===== src/rtl/e203_ifu_flush_redirect_if.sv =====
// rtl/e203_ifu_flush_redirect_if.sv - flush request, fetch tracking and redirect handshake bundle
interface e203_ifu_flush_redirect_if #(
  parameter int PC_SIZE = 32,
  parameter int CNT_W   = 2
);
  logic               brchmis_flush_req;
  logic [PC_SIZE-1:0] brchmis_flush_add_op1;
  logic [PC_SIZE-1:0] brchmis_flush_add_op2;
  logic               brchmis_flush_ack;
  logic               excp_flush_req;
  logic [PC_SIZE-1:0] excp_flush_pc;
  logic               excp_flush_ack;
  logic               ifu_req_hsk;
  logic               ifu_rsp_hsk;
  logic               ifu_req_block;
  logic               ifu_rsp_drop;
  logic               redir_valid;
  logic [PC_SIZE-1:0] redir_pc;
  logic               redir_ready;
  logic [CNT_W-1:0]   outs_cnt;
  logic               flush_busy;

  modport master (
    output brchmis_flush_req, brchmis_flush_add_op1, brchmis_flush_add_op2,
    input  brchmis_flush_ack,
    output excp_flush_req, excp_flush_pc,
    input  excp_flush_ack,
    output ifu_req_hsk, ifu_rsp_hsk,
    input  ifu_req_block, ifu_rsp_drop,
    input  redir_valid, redir_pc,
    output redir_ready,
    input  outs_cnt, flush_busy
  );

  modport slave (
    input  brchmis_flush_req, brchmis_flush_add_op1, brchmis_flush_add_op2,
    output brchmis_flush_ack,
    input  excp_flush_req, excp_flush_pc,
    output excp_flush_ack,
    input  ifu_req_hsk, ifu_rsp_hsk,
    output ifu_req_block, ifu_rsp_drop,
    output redir_valid, redir_pc,
    input  redir_ready,
    output outs_cnt, flush_busy
  );
endinterface


===== src/rtl/e203_ifu_flush_redirect.sv =====
// rtl/e203_ifu_flush_redirect.sv - flush arbitration, wrong-path response drain and redirect PC
module e203_ifu_flush_redirect #(
  parameter int PC_SIZE    = 32,
  parameter int OUTS_DEPTH = 2,
  parameter int CNT_W      = 2
) (
  input  logic                        clk,
  input  logic                        rst,
  e203_ifu_flush_redirect_if.slave    bus
);

  typedef enum logic [1:0] {
    IDLE  = 2'd0,
    DRAIN = 2'd1,
    REDIR = 2'd2
  } state_t;

  localparam logic [CNT_W-1:0] DEPTH_C = CNT_W'(OUTS_DEPTH);
  localparam logic [CNT_W-1:0] ONE_C   = CNT_W'(1);

  state_t             state_q, state_d;
  logic [CNT_W-1:0]   outs_cnt_q, outs_nxt;
  logic [CNT_W-1:0]   drop_cnt_q;
  logic [PC_SIZE-1:0] redir_pc_q;
  logic [PC_SIZE-1:0] brchmis_sum;
  logic [PC_SIZE-1:0] brchmis_tgt;
  logic               excp_ack, brchmis_ack, accept;

  // Post-cycle outstanding count; a response at zero is ignored rather than wrapping.
  always_comb begin
    outs_nxt = outs_cnt_q;
    if (bus.ifu_req_hsk && !bus.ifu_rsp_hsk)
      outs_nxt = outs_cnt_q + ONE_C;
    else if (!bus.ifu_req_hsk && bus.ifu_rsp_hsk && (outs_cnt_q != '0))
      outs_nxt = outs_cnt_q - ONE_C;
  end

  assign brchmis_sum = bus.brchmis_flush_add_op1 + bus.brchmis_flush_add_op2;
  assign brchmis_tgt = {brchmis_sum[PC_SIZE-1:1], 1'b0};

  always_comb begin
    state_d     = state_q;
    excp_ack    = 1'b0;
    brchmis_ack = 1'b0;
    case (state_q)
      IDLE: begin
        excp_ack    = bus.excp_flush_req;
        brchmis_ack = bus.brchmis_flush_req & ~bus.excp_flush_req;
        if (excp_ack || brchmis_ack)
          state_d = (outs_nxt != '0) ? DRAIN : REDIR;
      end
      DRAIN: begin
        if (bus.ifu_rsp_hsk && (drop_cnt_q == ONE_C))
          state_d = REDIR;
      end
      REDIR: begin
        if (bus.redir_ready)
          state_d = IDLE;
      end
      default: state_d = IDLE;
    endcase
    if (rst) begin
      excp_ack    = 1'b0;
      brchmis_ack = 1'b0;
    end
  end

  assign accept = excp_ack | brchmis_ack;

  always_ff @(posedge clk) begin
    if (rst) begin
      state_q    <= IDLE;
      outs_cnt_q <= '0;
      drop_cnt_q <= '0;
      redir_pc_q <= '0;
    end else begin
      state_q    <= state_d;
      outs_cnt_q <= outs_nxt;
      if (accept) begin
        drop_cnt_q <= outs_nxt;
        redir_pc_q <= excp_ack ? bus.excp_flush_pc : brchmis_tgt;
      end else if ((state_q == DRAIN) && bus.ifu_rsp_hsk) begin
        drop_cnt_q <= drop_cnt_q - ONE_C;
      end
    end
  end

  assign bus.excp_flush_ack    = excp_ack;
  assign bus.brchmis_flush_ack = brchmis_ack;
  assign bus.ifu_rsp_drop      = (state_q == DRAIN);
  assign bus.redir_valid       = (state_q == REDIR);
  assign bus.redir_pc          = redir_pc_q;
  assign bus.flush_busy        = (state_q != IDLE);
  assign bus.ifu_req_block     = (state_q != IDLE) | (outs_cnt_q == DEPTH_C);
  assign bus.outs_cnt          = outs_cnt_q;

endmodule


===== src/flat_wrapper.sv =====
// flat-port wrapper written by rule: the top's interface ports become plain ports
module e203_ifu_flush_redirect_flat 
#(
  parameter int PC_SIZE    = 32,
  parameter int OUTS_DEPTH = 2,
  parameter int CNT_W      = 2
)
  (clk, rst, bus_brchmis_flush_req, bus_brchmis_flush_add_op1, bus_brchmis_flush_add_op2, bus_brchmis_flush_ack, bus_excp_flush_req, bus_excp_flush_pc, bus_excp_flush_ack, bus_ifu_req_hsk, bus_ifu_rsp_hsk, bus_ifu_req_block, bus_ifu_rsp_drop, bus_redir_valid, bus_redir_pc, bus_redir_ready, bus_outs_cnt, bus_flush_busy);
  e203_ifu_flush_redirect_if #(.PC_SIZE(PC_SIZE), .CNT_W(CNT_W)) bus_i ();
  input  logic clk;
  input  logic rst;
  input wire logic [$bits(bus_i.brchmis_flush_req)-1:0] bus_brchmis_flush_req;
  input wire logic [$bits(bus_i.brchmis_flush_add_op1)-1:0] bus_brchmis_flush_add_op1;
  input wire logic [$bits(bus_i.brchmis_flush_add_op2)-1:0] bus_brchmis_flush_add_op2;
  output wire logic [$bits(bus_i.brchmis_flush_ack)-1:0] bus_brchmis_flush_ack;
  input wire logic [$bits(bus_i.excp_flush_req)-1:0] bus_excp_flush_req;
  input wire logic [$bits(bus_i.excp_flush_pc)-1:0] bus_excp_flush_pc;
  output wire logic [$bits(bus_i.excp_flush_ack)-1:0] bus_excp_flush_ack;
  input wire logic [$bits(bus_i.ifu_req_hsk)-1:0] bus_ifu_req_hsk;
  input wire logic [$bits(bus_i.ifu_rsp_hsk)-1:0] bus_ifu_rsp_hsk;
  output wire logic [$bits(bus_i.ifu_req_block)-1:0] bus_ifu_req_block;
  output wire logic [$bits(bus_i.ifu_rsp_drop)-1:0] bus_ifu_rsp_drop;
  output wire logic [$bits(bus_i.redir_valid)-1:0] bus_redir_valid;
  output wire logic [$bits(bus_i.redir_pc)-1:0] bus_redir_pc;
  input wire logic [$bits(bus_i.redir_ready)-1:0] bus_redir_ready;
  output wire logic [$bits(bus_i.outs_cnt)-1:0] bus_outs_cnt;
  output wire logic [$bits(bus_i.flush_busy)-1:0] bus_flush_busy;
  assign bus_i.brchmis_flush_req = bus_brchmis_flush_req;
  assign bus_i.brchmis_flush_add_op1 = bus_brchmis_flush_add_op1;
  assign bus_i.brchmis_flush_add_op2 = bus_brchmis_flush_add_op2;
  assign bus_brchmis_flush_ack = bus_i.brchmis_flush_ack;
  assign bus_i.excp_flush_req = bus_excp_flush_req;
  assign bus_i.excp_flush_pc = bus_excp_flush_pc;
  assign bus_excp_flush_ack = bus_i.excp_flush_ack;
  assign bus_i.ifu_req_hsk = bus_ifu_req_hsk;
  assign bus_i.ifu_rsp_hsk = bus_ifu_rsp_hsk;
  assign bus_ifu_req_block = bus_i.ifu_req_block;
  assign bus_ifu_rsp_drop = bus_i.ifu_rsp_drop;
  assign bus_redir_valid = bus_i.redir_valid;
  assign bus_redir_pc = bus_i.redir_pc;
  assign bus_i.redir_ready = bus_redir_ready;
  assign bus_outs_cnt = bus_i.outs_cnt;
  assign bus_flush_busy = bus_i.flush_busy;
  e203_ifu_flush_redirect #(.PC_SIZE(PC_SIZE), .OUTS_DEPTH(OUTS_DEPTH), .CNT_W(CNT_W)) u_core (.clk(clk), .rst(rst), .bus(bus_i));
endmodule

===== config.mk =====
export PLATFORM = asap7
export DESIGN_NAME = e203_ifu_flush_redirect_flat
export DESIGN_NICKNAME = d
export VERILOG_FILES = /design/src/rtl/e203_ifu_flush_redirect_if.sv /design/src/rtl/e203_ifu_flush_redirect.sv /design/src/flat_wrapper.sv
export SDC_FILE = /design/constraint.sdc
export NUM_CORES = 1
export LEC_CHECK = 0
export ABC_AREA = 1
export BUFFER_PORTS_ARGS = -buffer_cell BUFx2_ASAP7_75t_R
export CAP_MARGIN = 20
export CORE_MARGIN = 1.2
export CORE_UTILIZATION = 40
export CORNER = TC
export DETAILED_ROUTE_END_ITERATION = 10
export PLACE_DENSITY = 0.72
export SYNTH_ARGS = -nofsm -noshare
export SYNTH_HDL_FRONTEND = slang
export SYNTH_SLANG_ARGS = --single-unit

===== constraint.sdc =====
# times in ps, capacitances in fF
create_clock -name clk -period 560 [get_ports clk]
set_input_delay 28 -clock clk [delete_from_list [all_inputs] [get_ports clk]]
set_output_delay 28 -clock clk [all_outputs]
set_load 1 [all_outputs]

===== asap7_excerpts/config.mk =====
# Some lines of asap7/config.mk
# The design's config.mk overrides what is set with ?=.
export DONT_USE_CELLS          = *x1p*_ASAP7* *xp*_ASAP7*
export DONT_USE_CELLS          += SDF* ICG*
export IO_PLACER_H             ?= M4
export IO_PLACER_V             ?= M5
export MIN_ROUTING_LAYER       ?= M2
export MIN_CLK_ROUTING_LAYER   ?= M4
export MAX_ROUTING_LAYER       ?= M7

===== asap7_excerpts/tech.lef =====
# Some lines of asap7/lef/asap7_tech_1x_201209.lef
LAYER M2
  TYPE ROUTING ;
  DIRECTION HORIZONTAL ;
  WIDTH 0.018 ;
  PITCH 0.045 0.036 ;
END M2
LAYER M3
  TYPE ROUTING ;
  DIRECTION VERTICAL ;
  PITCH 0.036 ;
  WIDTH 0.018 ;
END M3
LAYER M4
  TYPE ROUTING ;
  DIRECTION HORIZONTAL ;
  PITCH 0.048 ;
  WIDTH 0.024 ;
END M4
LAYER M5
  TYPE ROUTING ;
  DIRECTION VERTICAL ;
  PITCH 0.048 ;
  WIDTH 0.024 ;
END M5
LAYER M6
  TYPE ROUTING ;
  DIRECTION HORIZONTAL ;
  PITCH 0.064 ;
  WIDTH 0.032 ;
END M6
LAYER M7
  TYPE ROUTING ;
  DIRECTION VERTICAL ;
  PITCH 0.064 ;
  WIDTH 0.032 ;
  TYPE ROUTING ;
  DIRECTION VERTICAL ;
END M7
# Some lines of asap7/lef/asap7sc7p5t_28_R_1x_220121a.lef
SITE asap7sc7p5t
  CLASS CORE ;
  SIZE 0.054 BY 0.270 ;
END asap7sc7p5t

===== asap7_excerpts/setRC.tcl =====
# Some lines of asap7/setRC.tcl
# Resistance in kohm and capacitance in fF, per um of wire. Final timing uses extracted values instead.
set_layer_rc -layer M2 -resistance 4.62311E-02 -capacitance 1.84542E-01
set_layer_rc -layer M3 -resistance 3.63251E-02 -capacitance 1.53955E-01
set_layer_rc -layer M4 -resistance 2.03083E-02 -capacitance 1.89434E-01
set_layer_rc -layer M5 -resistance 1.93005E-02 -capacitance 1.71593E-01
set_layer_rc -layer M6 -resistance 1.18619E-02 -capacitance 1.76146E-01
set_layer_rc -layer M7 -resistance 1.25311E-02 -capacitance 1.47030E-01
set_wire_rc -signal -resistance 3.23151E-02 -capacitance 1.73323E-01
set_wire_rc -clock -resistance 5.13971E-02 -capacitance 1.44549E-01

===== asap7_excerpts/cells.lib =====
/* Parts of the Liberty data used for synthesis and timing (excerpt, values as in the source). It
   holds, for a selection of cell families, the type with the most instances after synthesis of run
   1. It also covers part of the worst setup path after synthesis of run 1. Delay tables are given
   for some arcs of that path. Of an arc's conditions, only those that set its delay on the path are
   kept. Units and nominal conditions, the same in each file, are given once. Everything else is
   left out. */
/* asap7/lib/NLDM/asap7sc7p5t_AO_RVT_TT_nldm_211120.lib.gz */
library (asap7sc7p5t_AO_RVT_TT_nldm_211120) {
  delay_model : table_lookup;
  capacitive_load_unit (1,ff);
  leakage_power_unit : "1pW";
  time_unit : "1ps";
  voltage_unit : "1V";
  nom_temperature : 25;
  nom_voltage : 0.7;
  operating_conditions (PVT_0P7V_25C) {
    process : 1;
    temperature : 25;
    voltage : 0.7;
  }
  lu_table_template (delay_template_7x7_x1) {
    variable_1 : input_net_transition;
    variable_2 : total_output_net_capacitance;
  }
  cell (AOI21x1_ASAP7_75t_R) {
    area : 0.11664;
    leakage_power () {
      value : 126.959;
    }
    pin (Y) {
      direction : output;
      function : "(!A1 * !B) + (!A2 * !B)";
      timing () {
        related_pin : "A2";
        timing_sense : negative_unate;
        timing_type : combinational;
        cell_rise (delay_template_7x7_x1) {
          index_1 ("5, 10, 20, 40, 80, 160, 320");
          index_2 ("0.36, 0.72, 1.44, 2.88, 5.76, 11.52, 23.04");
          values ( \
            "8.81627, 10.2534, 13.0825, 18.6841, 29.846, 52.1161, 96.6249", \
            "10.205, 11.6247, 14.4887, 20.0967, 31.2791, 53.5571, 98.0454", \
            "12.4691, 14.1163, 17.1697, 22.8172, 33.9947, 56.2696, 100.784", \
            "15.6743, 17.6764, 21.3561, 27.8388, 39.3208, 61.6117, 106.311", \
            "20.0445, 22.7222, 27.3163, 35.4464, 48.9634, 72.4076, 117.14", \
            "26.1347, 29.6034, 35.6474, 46.218, 63.007, 91.2883, 138.723", \
            "35.3782, 39.8761, 47.9934, 61.3944, 83.2175, 118.549, 175.997" \
          );
        }
      }
    }
    pin (A1) {
      direction : input;
      capacitance : 1.11252;
    }
    pin (A2) {
      direction : input;
      capacitance : 0.963289;
    }
    pin (B) {
      direction : input;
      capacitance : 1.13437;
    }
  }
}
/* asap7/lib/NLDM/asap7sc7p5t_INVBUF_RVT_TT_nldm_220122.lib.gz */
library (asap7sc7p5t_INVBUF_RVT_TT_nldm_211120) {
  lu_table_template (delay_template_7x7_x1) {
    variable_1 : input_net_transition;
    variable_2 : total_output_net_capacitance;
  }
  cell (INVx1_ASAP7_75t_R) {
    area : 0.04374;
    leakage_power () {
      value : 51.1588;
    }
    pin (Y) {
      direction : output;
      function : "!A";
    }
    pin (A) {
      direction : input;
      capacitance : 0.619928;
    }
  }
  cell (INVx2_ASAP7_75t_R) {
    area : 0.05832;
    pin (Y) {
      direction : output;
      function : "!A";
      timing () {
        related_pin : "A";
        timing_sense : negative_unate;
        timing_type : combinational;
        cell_rise (delay_template_7x7_x1) {
          index_1 ("5, 10, 20, 40, 80, 160, 320");
          index_2 ("1.44, 2.88, 5.76, 11.52, 23.04, 46.08, 92.16");
          values ( \
            "6.49347, 9.41474, 15.2047, 26.5584, 49.3146, 94.8683, 185.85", \
            "8.27935, 11.1874, 16.9408, 28.3718, 51.0889, 96.5722, 187.521", \
            "11.0707, 14.8192, 20.7805, 32.1129, 54.7735, 100.292, 191.147", \
            "14.8689, 20.0835, 27.8112, 39.6002, 62.1793, 107.58, 198.812", \
            "20.0249, 27.2426, 38.1003, 53.869, 77.4781, 122.866, 213.88", \
            "27.0267, 36.9854, 52.263, 74.0819, 105.708, 153.744, 243.782", \
            "36.7686, 50.5268, 71.2707, 101.886, 145.512, 209.626, 305.512" \
          );
        }
      }
    }
    pin (A) {
      direction : input;
      capacitance : 1.19281;
    }
  }
}
/* asap7/lib/NLDM/asap7sc7p5t_OA_RVT_TT_nldm_211120.lib.gz */
library (asap7sc7p5t_OA_RVT_TT_nldm_211120) {
  lu_table_template (delay_template_7x7_x1) {
    variable_1 : input_net_transition;
    variable_2 : total_output_net_capacitance;
  }
  cell (OAI21x1_ASAP7_75t_R) {
    area : 0.11664;
    pin (Y) {
      direction : output;
      function : "(!A1 * !A2) + (!B)";
      timing () {
        related_pin : "B";
        timing_sense : negative_unate;
        timing_type : combinational;
        when : "(!A1 * A2)";
        cell_fall (delay_template_7x7_x1) {
          index_1 ("5, 10, 20, 40, 80, 160, 320");
          index_2 ("0.72, 1.44, 2.88, 5.76, 11.52, 23.04, 46.08");
          values ( \
            "8.22744, 10.3949, 14.5718, 22.8155, 39.2879, 71.8663, 137.19", \
            "9.81541, 11.8825, 16.1018, 24.424, 40.7615, 73.4679, 138.733", \
            "12.418, 15.0063, 19.373, 27.5656, 44.0847, 76.5652, 142.019", \
            "15.9785, 19.4435, 25.0625, 34.3845, 50.7779, 83.1818, 148.368", \
            "20.6534, 25.3402, 32.9824, 45.1841, 64.108, 96.8758, 162.109", \
            "26.772, 32.9743, 43.1117, 59.5788, 85.2036, 123.983, 189.428", \
            "34.6669, 42.8067, 56.4126, 78.2367, 112.787, 164.733, 242.815" \
          );
        }
      }
    }
    pin (A1) {
      direction : input;
      capacitance : 1.1124;
    }
    pin (A2) {
      direction : input;
      capacitance : 0.952497;
    }
    pin (B) {
      direction : input;
      capacitance : 1.25069;
    }
  }
}
/* asap7/lib/NLDM/asap7sc7p5t_SIMPLE_RVT_TT_nldm_211120.lib.gz */
library (asap7sc7p5t_SIMPLE_RVT_TT_nldm_211120) {
  cell (NAND2x1_ASAP7_75t_R) {
    area : 0.08748;
    leakage_power () {
      value : 91.2355;
    }
    pin (Y) {
      direction : output;
      function : "(!A) + (!B)";
    }
    pin (A) {
      direction : input;
      capacitance : 0.990183;
    }
    pin (B) {
      direction : input;
      capacitance : 0.990331;
    }
  }
}

* Word-level counts from Yosys, hierarchy flattened
Cells that the tools add are included.
Storage, ports and cells: register bits after elaboration 38, output and inout port bits 40, logic and storage cells 47
Cells by class: add/subtract/negate cells 4, equality and inequality tests 7, multiplexer cells 14, bitwise operators 4, reductions and logical operators 14
Operator list (number):
- $add 32x32->32 | 1
- $mux 32 | 1
- $mux 2 | 8
- $reduce_bool 2->1 | 4
- $ne 2x1->1 const B | 3
- $pmux 2 s3 | 1
- $logic_and 1x1->1 | 5
- $eq 2x1->1 const B | 2
- $eq 2x2->1 const B | 2
- $mux 1 | 4
- $sub 2x1->2 const B | 2
- $reduce_and 3->1 | 1
- $add 2x1->2 const B | 1
- $logic_not 1->1 | 2
- $logic_not 2->1 | 1
- $or 1x1->1 | 2
- $and 1x1->1 | 1
- $logic_or 1x1->1 | 1
- $not 1->1 | 1

* Longest topological paths before layout
Gate-level depths: netlist of run 1.
word-level depth 9, depth in mapped cells 12

* Least setup slack after synthesis of run 1
OpenSTA, ideal clock, no wires.
path type reg-to-reg, start reg u_core.state_q[0], end reg u_core.drop_cnt_q[0], setup time 21.5 ps, data arrival time 256.3 ps, data required time 538.5 ps, path slack 282.2 ps, cell stages (with the launch flop) 10, clock period less this slack 277.8 ps, path through DFFHQNx1 > AND2x2 > AND3x1 > BUFx3 > AO21x2 > INVx2 > BUFx6f > OAI21x1 > AO21x1 > AOI21x1
On the way: cells in the longest elaborated chain, start to end 5, elaborated cells on any way between the ends 10, classes of those cells eq/ne: 1; mux: 5; bitwise: 1; reduce/logical: 3
Ends and longest elaborated chain:
- from (decl) | RTL line e203_ifu_flush_redirect.sv:21 | state_t state_q, state_d;
- from (signal assigned) | RTL line e203_ifu_flush_redirect.sv:77 | state_q <= state_d;
- $logic_not 2->1 | RTL line e203_ifu_flush_redirect.sv:45 | case (state_q)
- $mux 1 | RTL line e203_ifu_flush_redirect.sv:45
- $mux 1 | RTL line e203_ifu_flush_redirect.sv:62 | if (rst) begin
- $or 1x1->1 | RTL line e203_ifu_flush_redirect.sv:68 | assign accept = excp_ack | brchmis_ack;
- $mux 2 or $reduce_bool 2->1 (tied branches)
- to (signal assigned) | RTL line e203_ifu_flush_redirect.sv:80 | drop_cnt_q <= outs_nxt;
- to (signal assigned) | RTL line e203_ifu_flush_redirect.sv:83 | drop_cnt_q <= drop_cnt_q - ONE_C;
- to (decl) | RTL line e203_ifu_flush_redirect.sv:23 | logic [CNT_W-1:0] drop_cnt_q;
Parallel ways exist; a longest one is shown, timed or not. A chain may end at the register's enable or synchronous reset.

* Final worst setup path of run 1
start in rst, end out bus_brchmis_flush_ack
On the way: cells in the longest elaborated chain, start to end 1
Ends and longest elaborated chain:
- from (decl) | RTL line flat_wrapper.sv:11 | input logic rst;
- $mux 1 | RTL line e203_ifu_flush_redirect.sv:62
- to (decl) | RTL line flat_wrapper.sv:15 | output wire logic [$bits(bus_i.brchmis_flush_ack)-1:0] bus_brchmis_flush_ack;
Every way passes these cells.

* Use of the excerpt's cells after synthesis of run 1
Instances and area:
- INVx1 | number 111, area 4.855 um2
- AOI21x1 | number 102, area 11.897 um2
- NAND2x1 | number 92, area 8.048 um2
- OAI21x1 | number 69, area 8.048 um2
- INVx2 | number 2, area 0.117 um2
- types not in the excerpt (27) | number 334, area 44.877 um2
- total | number 710, area 77.843 um2

* Cell delays on the worst setup path before layout of run 1
OpenSTA, ideal clock, no wires.
Start of the path: path type reg-to-reg, clock arrival at the launching flip-flop 0.0 ps
Arcs:
- DFFHQNx1 | timing arc CLK to QN, edge in and out rise to fall, input transition 0.0 ps, load capacitance 4.14 fF, arc delay 62.6 ps, output arrival 62.6 ps
- AND2x2 | timing arc B to Y, edge in and out fall to fall, input transition 42.9 ps, load capacitance 1.80 fF, arc delay 32.3 ps, output arrival 94.9 ps
- AND3x1 | timing arc A to Y, edge in and out fall to fall, input transition 12.1 ps, load capacitance 0.63 fF, arc delay 16.0 ps, output arrival 110.9 ps
- BUFx3 | timing arc A to Y, edge in and out fall to fall, input transition 7.7 ps, load capacitance 3.16 fF, arc delay 20.2 ps, output arrival 131.1 ps
- AO21x2 | timing arc B to Y, edge in and out fall to fall, input transition 11.9 ps, load capacitance 5.38 fF, arc delay 35.6 ps, output arrival 166.7 ps
- INVx2 | timing arc A to Y, edge in and out fall to rise, input transition 24.2 ps, load capacitance 3.26 fF, arc delay 16.8 ps, output arrival 183.4 ps
- BUFx6f | timing arc A to Y, edge in and out rise to rise, input transition 19.8 ps, load capacitance 10.89 fF, arc delay 25.9 ps, output arrival 209.3 ps
- OAI21x1 | timing arc B to Y, edge in and out rise to fall, input transition 20.3 ps, load capacitance 0.57 fF, arc delay 11.9 ps, output arrival 221.2 ps
- AO21x1 | timing arc B to Y, edge in and out fall to fall, input transition 12.4 ps, load capacitance 0.96 fF, arc delay 23.7 ps, output arrival 244.9 ps
- AOI21x1 | timing arc A2 to Y, edge in and out fall to rise, input transition 11.7 ps, load capacitance 0.56 fF, arc delay 11.4 ps, output arrival 256.3 ps
At the end point: data arrival time 256.3 ps, data required time 538.5 ps, path slack 282.2 ps

==> impl_metrics.yaml, run 1 <==
grt:
  grt_pass1_vias: 5961
  use_m2_pct: 20.3
  track_usage_pct: 8.27
  grt_util_m3_pct: 15.5
  grt_max_degree: 33
  grt-ovfl-total: 0
  grt-busiest-layer: "M2"
  grt_use_m4_pct: 1.96
  grt_pass1_wl_mm: 2.87
floorplan:
  die_area_um2: 267
  start_util_pct: 40.7
  num_rows: 51
  die_y_um: 16.4
  ios: 143
  dieWidth_um: 16.4
  core_area_um2: 191
sta:
  min_period_ps: 340
  maxSlewHeadroom_pct: 51.6
  tightest_slew_ps: 155
  setup_viol: 0
  fin_tns_setup_ps: 0
  hold_viol: 0
  fmax_ghz: 2.94
  rsz0062_at_grt: "no"
  fin_crit_sh_pct: 60.7
  finClkSkew_ps: 3.19
  slew_viol_final: 0
setup_path:
  worstSetupStartpointType: "input port"
  max_stage_delay_ps: 64
  worst_ep_required_time_ps: 532
  cp_top_family: "buffers and inverters"
  crit_buf_inv: 4
  cp_cell_sequence: "BUFx2 -> INVx4 -> AND3x4 -> AND3x1 -> BUFx3 -> BUFx2"
  crit_slowest_cell: "BUFx2"
  crit_type: "in -> out"
  cp_common_cell: "BUFx2"
  path_max_fanout: 24
  arrival_ps: 312
  critPathCaptureType: "primary output"
cells_and_area:
  fin_nets: 969
  fill_cells: 1084
  layout_common_cells: "BUFx2 (161), INVx1 (111), AOI21x1 (102)"
  fin_cells: 968
  register_area_um2: 11.1
  multiInputGateArea_um2: 60.2
  post-route-util_pct: 48.5
  mostFrequentLayoutCell: "BUFx2"
  area_growth_pct: 19.1
  drive_above_1_share_pct: 32.7
  antenna_cells: 0
placed_design:
  io_buffers: 142
  dp.final_hpwl_mm: 1.64
  gp_congestion: 0.594
  post-place-cells: 941
detailed_routing:
  wl_mm: 1.82
  wl_per_cell_um: 1.88
  ant_nets: 0
  routed_via_density: 6.47
  drc_errors: 0
  wl_m3_um: 814
  vias: 6260
  firstDrtPassIters: 4
  wl_m2_um: 725
  wl_m4_um: 189
  drt-initial-drc-count: 135
yosys:
  synth-xor-area-share_pct: 11.7
  yosys_warnings: 1
  synthCells: 710
  ys_types: 32
  ys_seq_elements: 38
  syn_avg_cell_area_um2: 0.110
  netlist_area_um2: 77.8
  ys_async_sr_fraction_pct: 0
  synth_comb_area_leader: "compound AO/OA/AOI/OAI gates"
  synth-simple-area-share_pct: 27.4
  synth-adder-area-share_pct: 0.262
  ys_seq_area_share_pct: 14.2
  synth-main-ff-cell: "DFFHQNx1"
  synth_compound_area_share_pct: 37.9
  syn-num-nets: 814
clock_tree:
  cts_tree: "built"
  ctsLongestPathBuffers: 2
  postCtsSetupBuffers: 0
  cts_root_buffer: "BUFx4"
  worstSkewPairLatency_ps: 57
  path_clk_slew_ps: 25
  cts-htree-levels: 2
  ctsResizeCount: 0
  ctsHoldBuffers: 19
  cts_inserted_buffers: 5
  numClockSinks: 38
run:
  max-cap-violations: 0
status:
  outcome: "finished, final reports clean"
power:
  power_density_nw_per_um2: 4200
  leakage_nw: 72.1
  irDropWorstVdd_mv: 1.50
worst_hold_path:
  hold_class: "in -> reg"
## tightest hold or removal path: cells and delay by family
family	cells	cell delay, ps
buffers and inverters	1	16
AND/OR/NAND/NOR	1	18
AO/OA/AOI/OAI	1	19
## metrics by stage
stage / area, µm² / setup slack (ps) / power [mW] / hold WS, ps
final: 92.7 / 220 / 0.389 / 7.60
after CTS: 92.7 / 221 / 0.391 / 7.80
after floorplan: 77.8 / 282 / 0.264 / 36.5
after detailed placement: 89.9 / 157 / 0.309 / 55.9
after global routing: 92.7 / 209 / 0.404 / 7.60
after global placement: 89.9 / 160 / 0.308 / 56.1
## cell families (layout without fill, tap and decap cells)
family,count (synthesis),count (layout)
AND/OR/NAND/NOR,229,229
buffers and inverters,130,286
AO/OA/AOI/OAI,255,255
adder cells (fa/ha/maj),1,1
flip-flops,38,38
XOR/XNOR,57,57
## Yosys cell counts, types with 19 or more instances
cell type / number / area, µm²
AOI21x1: 102 / 11.9
NOR2x1: 90 / 7.87
INVx1: 111 / 4.86
OA21x2: 23 / 2.35
XNOR2x2: 25 / 4.01
AOI22x1: 19 / 2.77
DFFHQNx1: 38 / 11.1
XOR2x2: 32 / 5.13
NAND2x1: 92 / 8.05
OAI21x1: 69 / 8.05
AO21x1: 24 / 2.10
## registers in the layout (all words and copies together) (netlist names)
register             cells
u_core.drop_cnt_q        2
u_core.bus.redir_pc     32
u_core.bus.outs_cnt      2
u_core.state_q           2
## area by class of cell
| class | instances | area share, % |
|---|---|---|
| well taps | 102 | 3.21 |
| clock inverters | 1 | 0.0786 |
| multi-input cells | 542 | 64.9 |
| flip-flops and latches | 38 | 11.9 |
| inverters | 115 | 5.53 |
| clock buffers | 7 | 1.49 |
| repair buffers | 163 | 12.8 |
## report_power, final
group	switching (mW)	total [mW]	internal, mW
clock network	0.0294	0.0818	0.0523
registers	0.00418	0.0993	0.0951
logic	0.125	0.208	0.0829
## path summary, 6_finish.rpt
path	from	to	slack, ps	cells after the start
max	rst	bus_brchmis_flush_ack	220	6
min	bus_excp_flush_pc[1]	u_core.bus.redir_pc[1]	8	3
max reg2reg	u_core.state_q[0]	u_core.bus.redir_pc[9]	237	7
min reg2reg	u_core.bus.redir_pc[22]	u_core.bus.redir_pc[22]	66	3
## layer usage
layer,share of wire (%),vias up
M1,-,2635
M2,40,3214
M3,45,336
M4,10,75
M5,4.8,0
M6,0,0
M7,0,-
Power figures use the tool's default switching activity.
==> run 2: changes to the inputs <==
Settings changed: ABC_AREA 1 to 0, PLACE_DENSITY 0.72 to 0.76.
Clock period 560 ps to 300 ps, I/O delays scaled along.
==> impl_metrics.yaml, run 2 <==
detailed_routing:
  wl_per_cell_um: 2.11
  vias: 6055
  firstDrtPassIters: 6
  ant_nets: 0
  drt-initial-drc-count: 161
  drc_errors: 0
  wl_mm: 1.73
  routed_via_density: 7.40
status:
  outcome: "finished with violations"
  violations: "negative hold slack"
setup_path:
  worstSetupStartpointType: "flop"
  crit_type: "reg -> out"
  r2r-end: "u_core.bus.redir_pc[6]"
  arrival_ps: 275
  r2r_setup_slack_ps: 16
  worst_ep_required_time_ps: 285
  critPathCaptureType: "primary output"
  rr_worst_depth: 6
  reg2reg_from: "u_core.state_q[0]"
  path_max_fanout: 15
clock_tree:
  cts_root_buffer: "BUFx4"
  numClockSinks: 38
  cts_tree: "built"
  cts_inserted_buffers: 5
  worstSkewPairLatency_ps: 57
  ctsLongestPathBuffers: 2
  postCtsSetupBuffers: 0
  cts-htree-levels: 2
  path_clk_slew_ps: 25
yosys:
  yosys_warnings: 1
  ys_seq_area_share_pct: 16.8
  ys_types: 48
  syn_avg_cell_area_um2: 0.119
  ys_seq_elements: 38
  synth_top_area_share_pct: 16.8
  synth.area.top_cells: "DFFHQNx1 (17%), XOR2x2 (8.0%), AND2x2 (7.2%)"
  yosys.area.top_type: "DFFHQNx1"
  syn-num-nets: 660
  ys_async_sr_fraction_pct: 0
  netlist_area_um2: 65.9
  synth-main-ff-cell: "DFFHQNx1"
  synth.most_common_cell: "INVx1"
  synthCells: 556
  synth_commonest_cells: "INVx1 (63), AND2x2 (54), AO21x1 (47)"
floorplan:
  dieWidth_um: 15.2
  ios: 143
  start_util_pct: 41.7
  num_rows: 46
  die_area_um2: 232
  core_area_um2: 158
  die_y_um: 15.2
cells_and_area:
  area_growth_pct: 23.5
  multiInputGateArea_um2: 50.2
  antenna_cells: 0
  fin_cells: 818
  fill_cells: 838
  drive_above_1_share_pct: 53.7
  post-route-util_pct: 51.5
  mostFrequentLayoutCell: "BUFx2"
  largest_reg_flops: 32
  register_area_um2: 11.1
  fin_nets: 829
  layout_common_cells: "BUFx2 (157), INVx1 (62), AND2x2 (54)"
placed_design:
  post-place-cells: 795
  io_buffers: 142
  post-place-ws_ps: -3.97
  dp.final_hpwl_mm: 1.48
  gp_congestion: 0.601
sta:
  fin_crit_sh_pct: 96.6
  tightest_slew_ps: 125
  min_period_ps: 290
  rsz0062_at_grt: "no"
  setup_ws_ps: 10.1
  slew_viol_final: 0
  finClkSkew_ps: 3.18
  hold_slack_ps: -0.00604
  fmax_ghz: 3.45
  maxSlewHeadroom_pct: 60.9
  hold_viol: 1
  setup_viol: 0
grt:
  grt_pass1_vias: 5650
  grt_pass1_wl_mm: 2.69
  grt_use_m4_pct: 2.22
  grt-ovfl-total: 0
  track_usage_pct: 8.76
  use_m2_pct: 19.5
  grt_max_degree: 24
  grt_util_m3_pct: 17.5
  grt-busiest-layer: "M2"
power:
  power.total_mw: 0.591
  leakage_nw: 67.4
  irDropWorstVdd_mv: 2.49
  power_density_nw_per_um2: 7260
worst_hold_path:
  hold_end: "u_core.bus.redir_pc[29]"
  hold_class: "in -> reg"
  min_from: "bus_excp_flush_pc[29]"
  worstHoldPathCells: 4
run:
  max-cap-violations: 0
==> run 2: layer usage <==
layer  up-vias  routed length, µm
M6           0                  0
M7           -                  0
M1        2379                  -
M5           0                110
M4          87                206
M3         430                804
M2        3159                607
==> run 2: timing repair <==
item,CTS,global route
gates resized for setup,1,1
hold buffers,11,4
hold endpoints to repair,8,4
endpoints found under the setup margin,1,1
==> run 2: how the worst max path moves through the flow <==
stage                         endpoint  depth (start not counted)                    startpoint
4_1_cts             bus_excp_flush_ack                          5             u_core.state_q[0]
5_1_grt          bus_brchmis_flush_ack                          4             u_core.state_q[0]
6_report         bus_brchmis_flush_ack                          4             u_core.state_q[0]
3_3_place_gp   u_core.bus.redir_pc[22]                         10  bus_brchmis_flush_add_op1[0]
3_5_place_dp   u_core.bus.redir_pc[30]                         11  bus_brchmis_flush_add_op1[0]
2_1_floorplan  u_core.bus.redir_pc[22]                          7             u_core.state_q[0]
==> run 2: area by class of cell <==
| cell class | instances | area share, % |
|---|---|---|
| tap | 92 | 3.29 |
| clock buffer | 5 | 0.626 |
| multi-input combinational | 432 | 61.7 |
| timing repair buffer | 184 | 17.0 |
| clock inverter | 3 | 0.304 |
| inverter | 64 | 3.49 |
| sequential | 38 | 13.6 |
==> run 2: stage by stage <==
stage	cell area [µm²]	setup TNS [ps]
3_3_place_gp	79.6	-5.36
6_report	81.5	0
5_1_grt	81.5	0
4_1_cts	81.2	0
3_5_place_dp	79.6	-7.66
2_1_floorplan	65.9	0
==> run 2: power by group <==
part           total, mW  internal (mW)  switching, mW
Sequential         0.179          0.173        0.00604
Combinational      0.322          0.167          0.155
Clock             0.0902         0.0351         0.0551
Total              0.591          0.375          0.216
==> run 2: kinds of logic after synthesis <==
family / Yosys count / share of synthesized area (%)
buf+inv: 86 / 7.01
compound gates: 179 / 33.7
fa+ha+maj: 26 / 5.28
xor+xnor: 47 / 11.5
flops: 38 / 16.8
simple gates: 180 / 25.8
==> run 2: worst max-delay path, cell delays in order, from the launching register on <==
cell and delay (ps):
DFFHQNx1 60, NAND2x1 21, OR4x1 45, INVx1 53, BUFx2 38
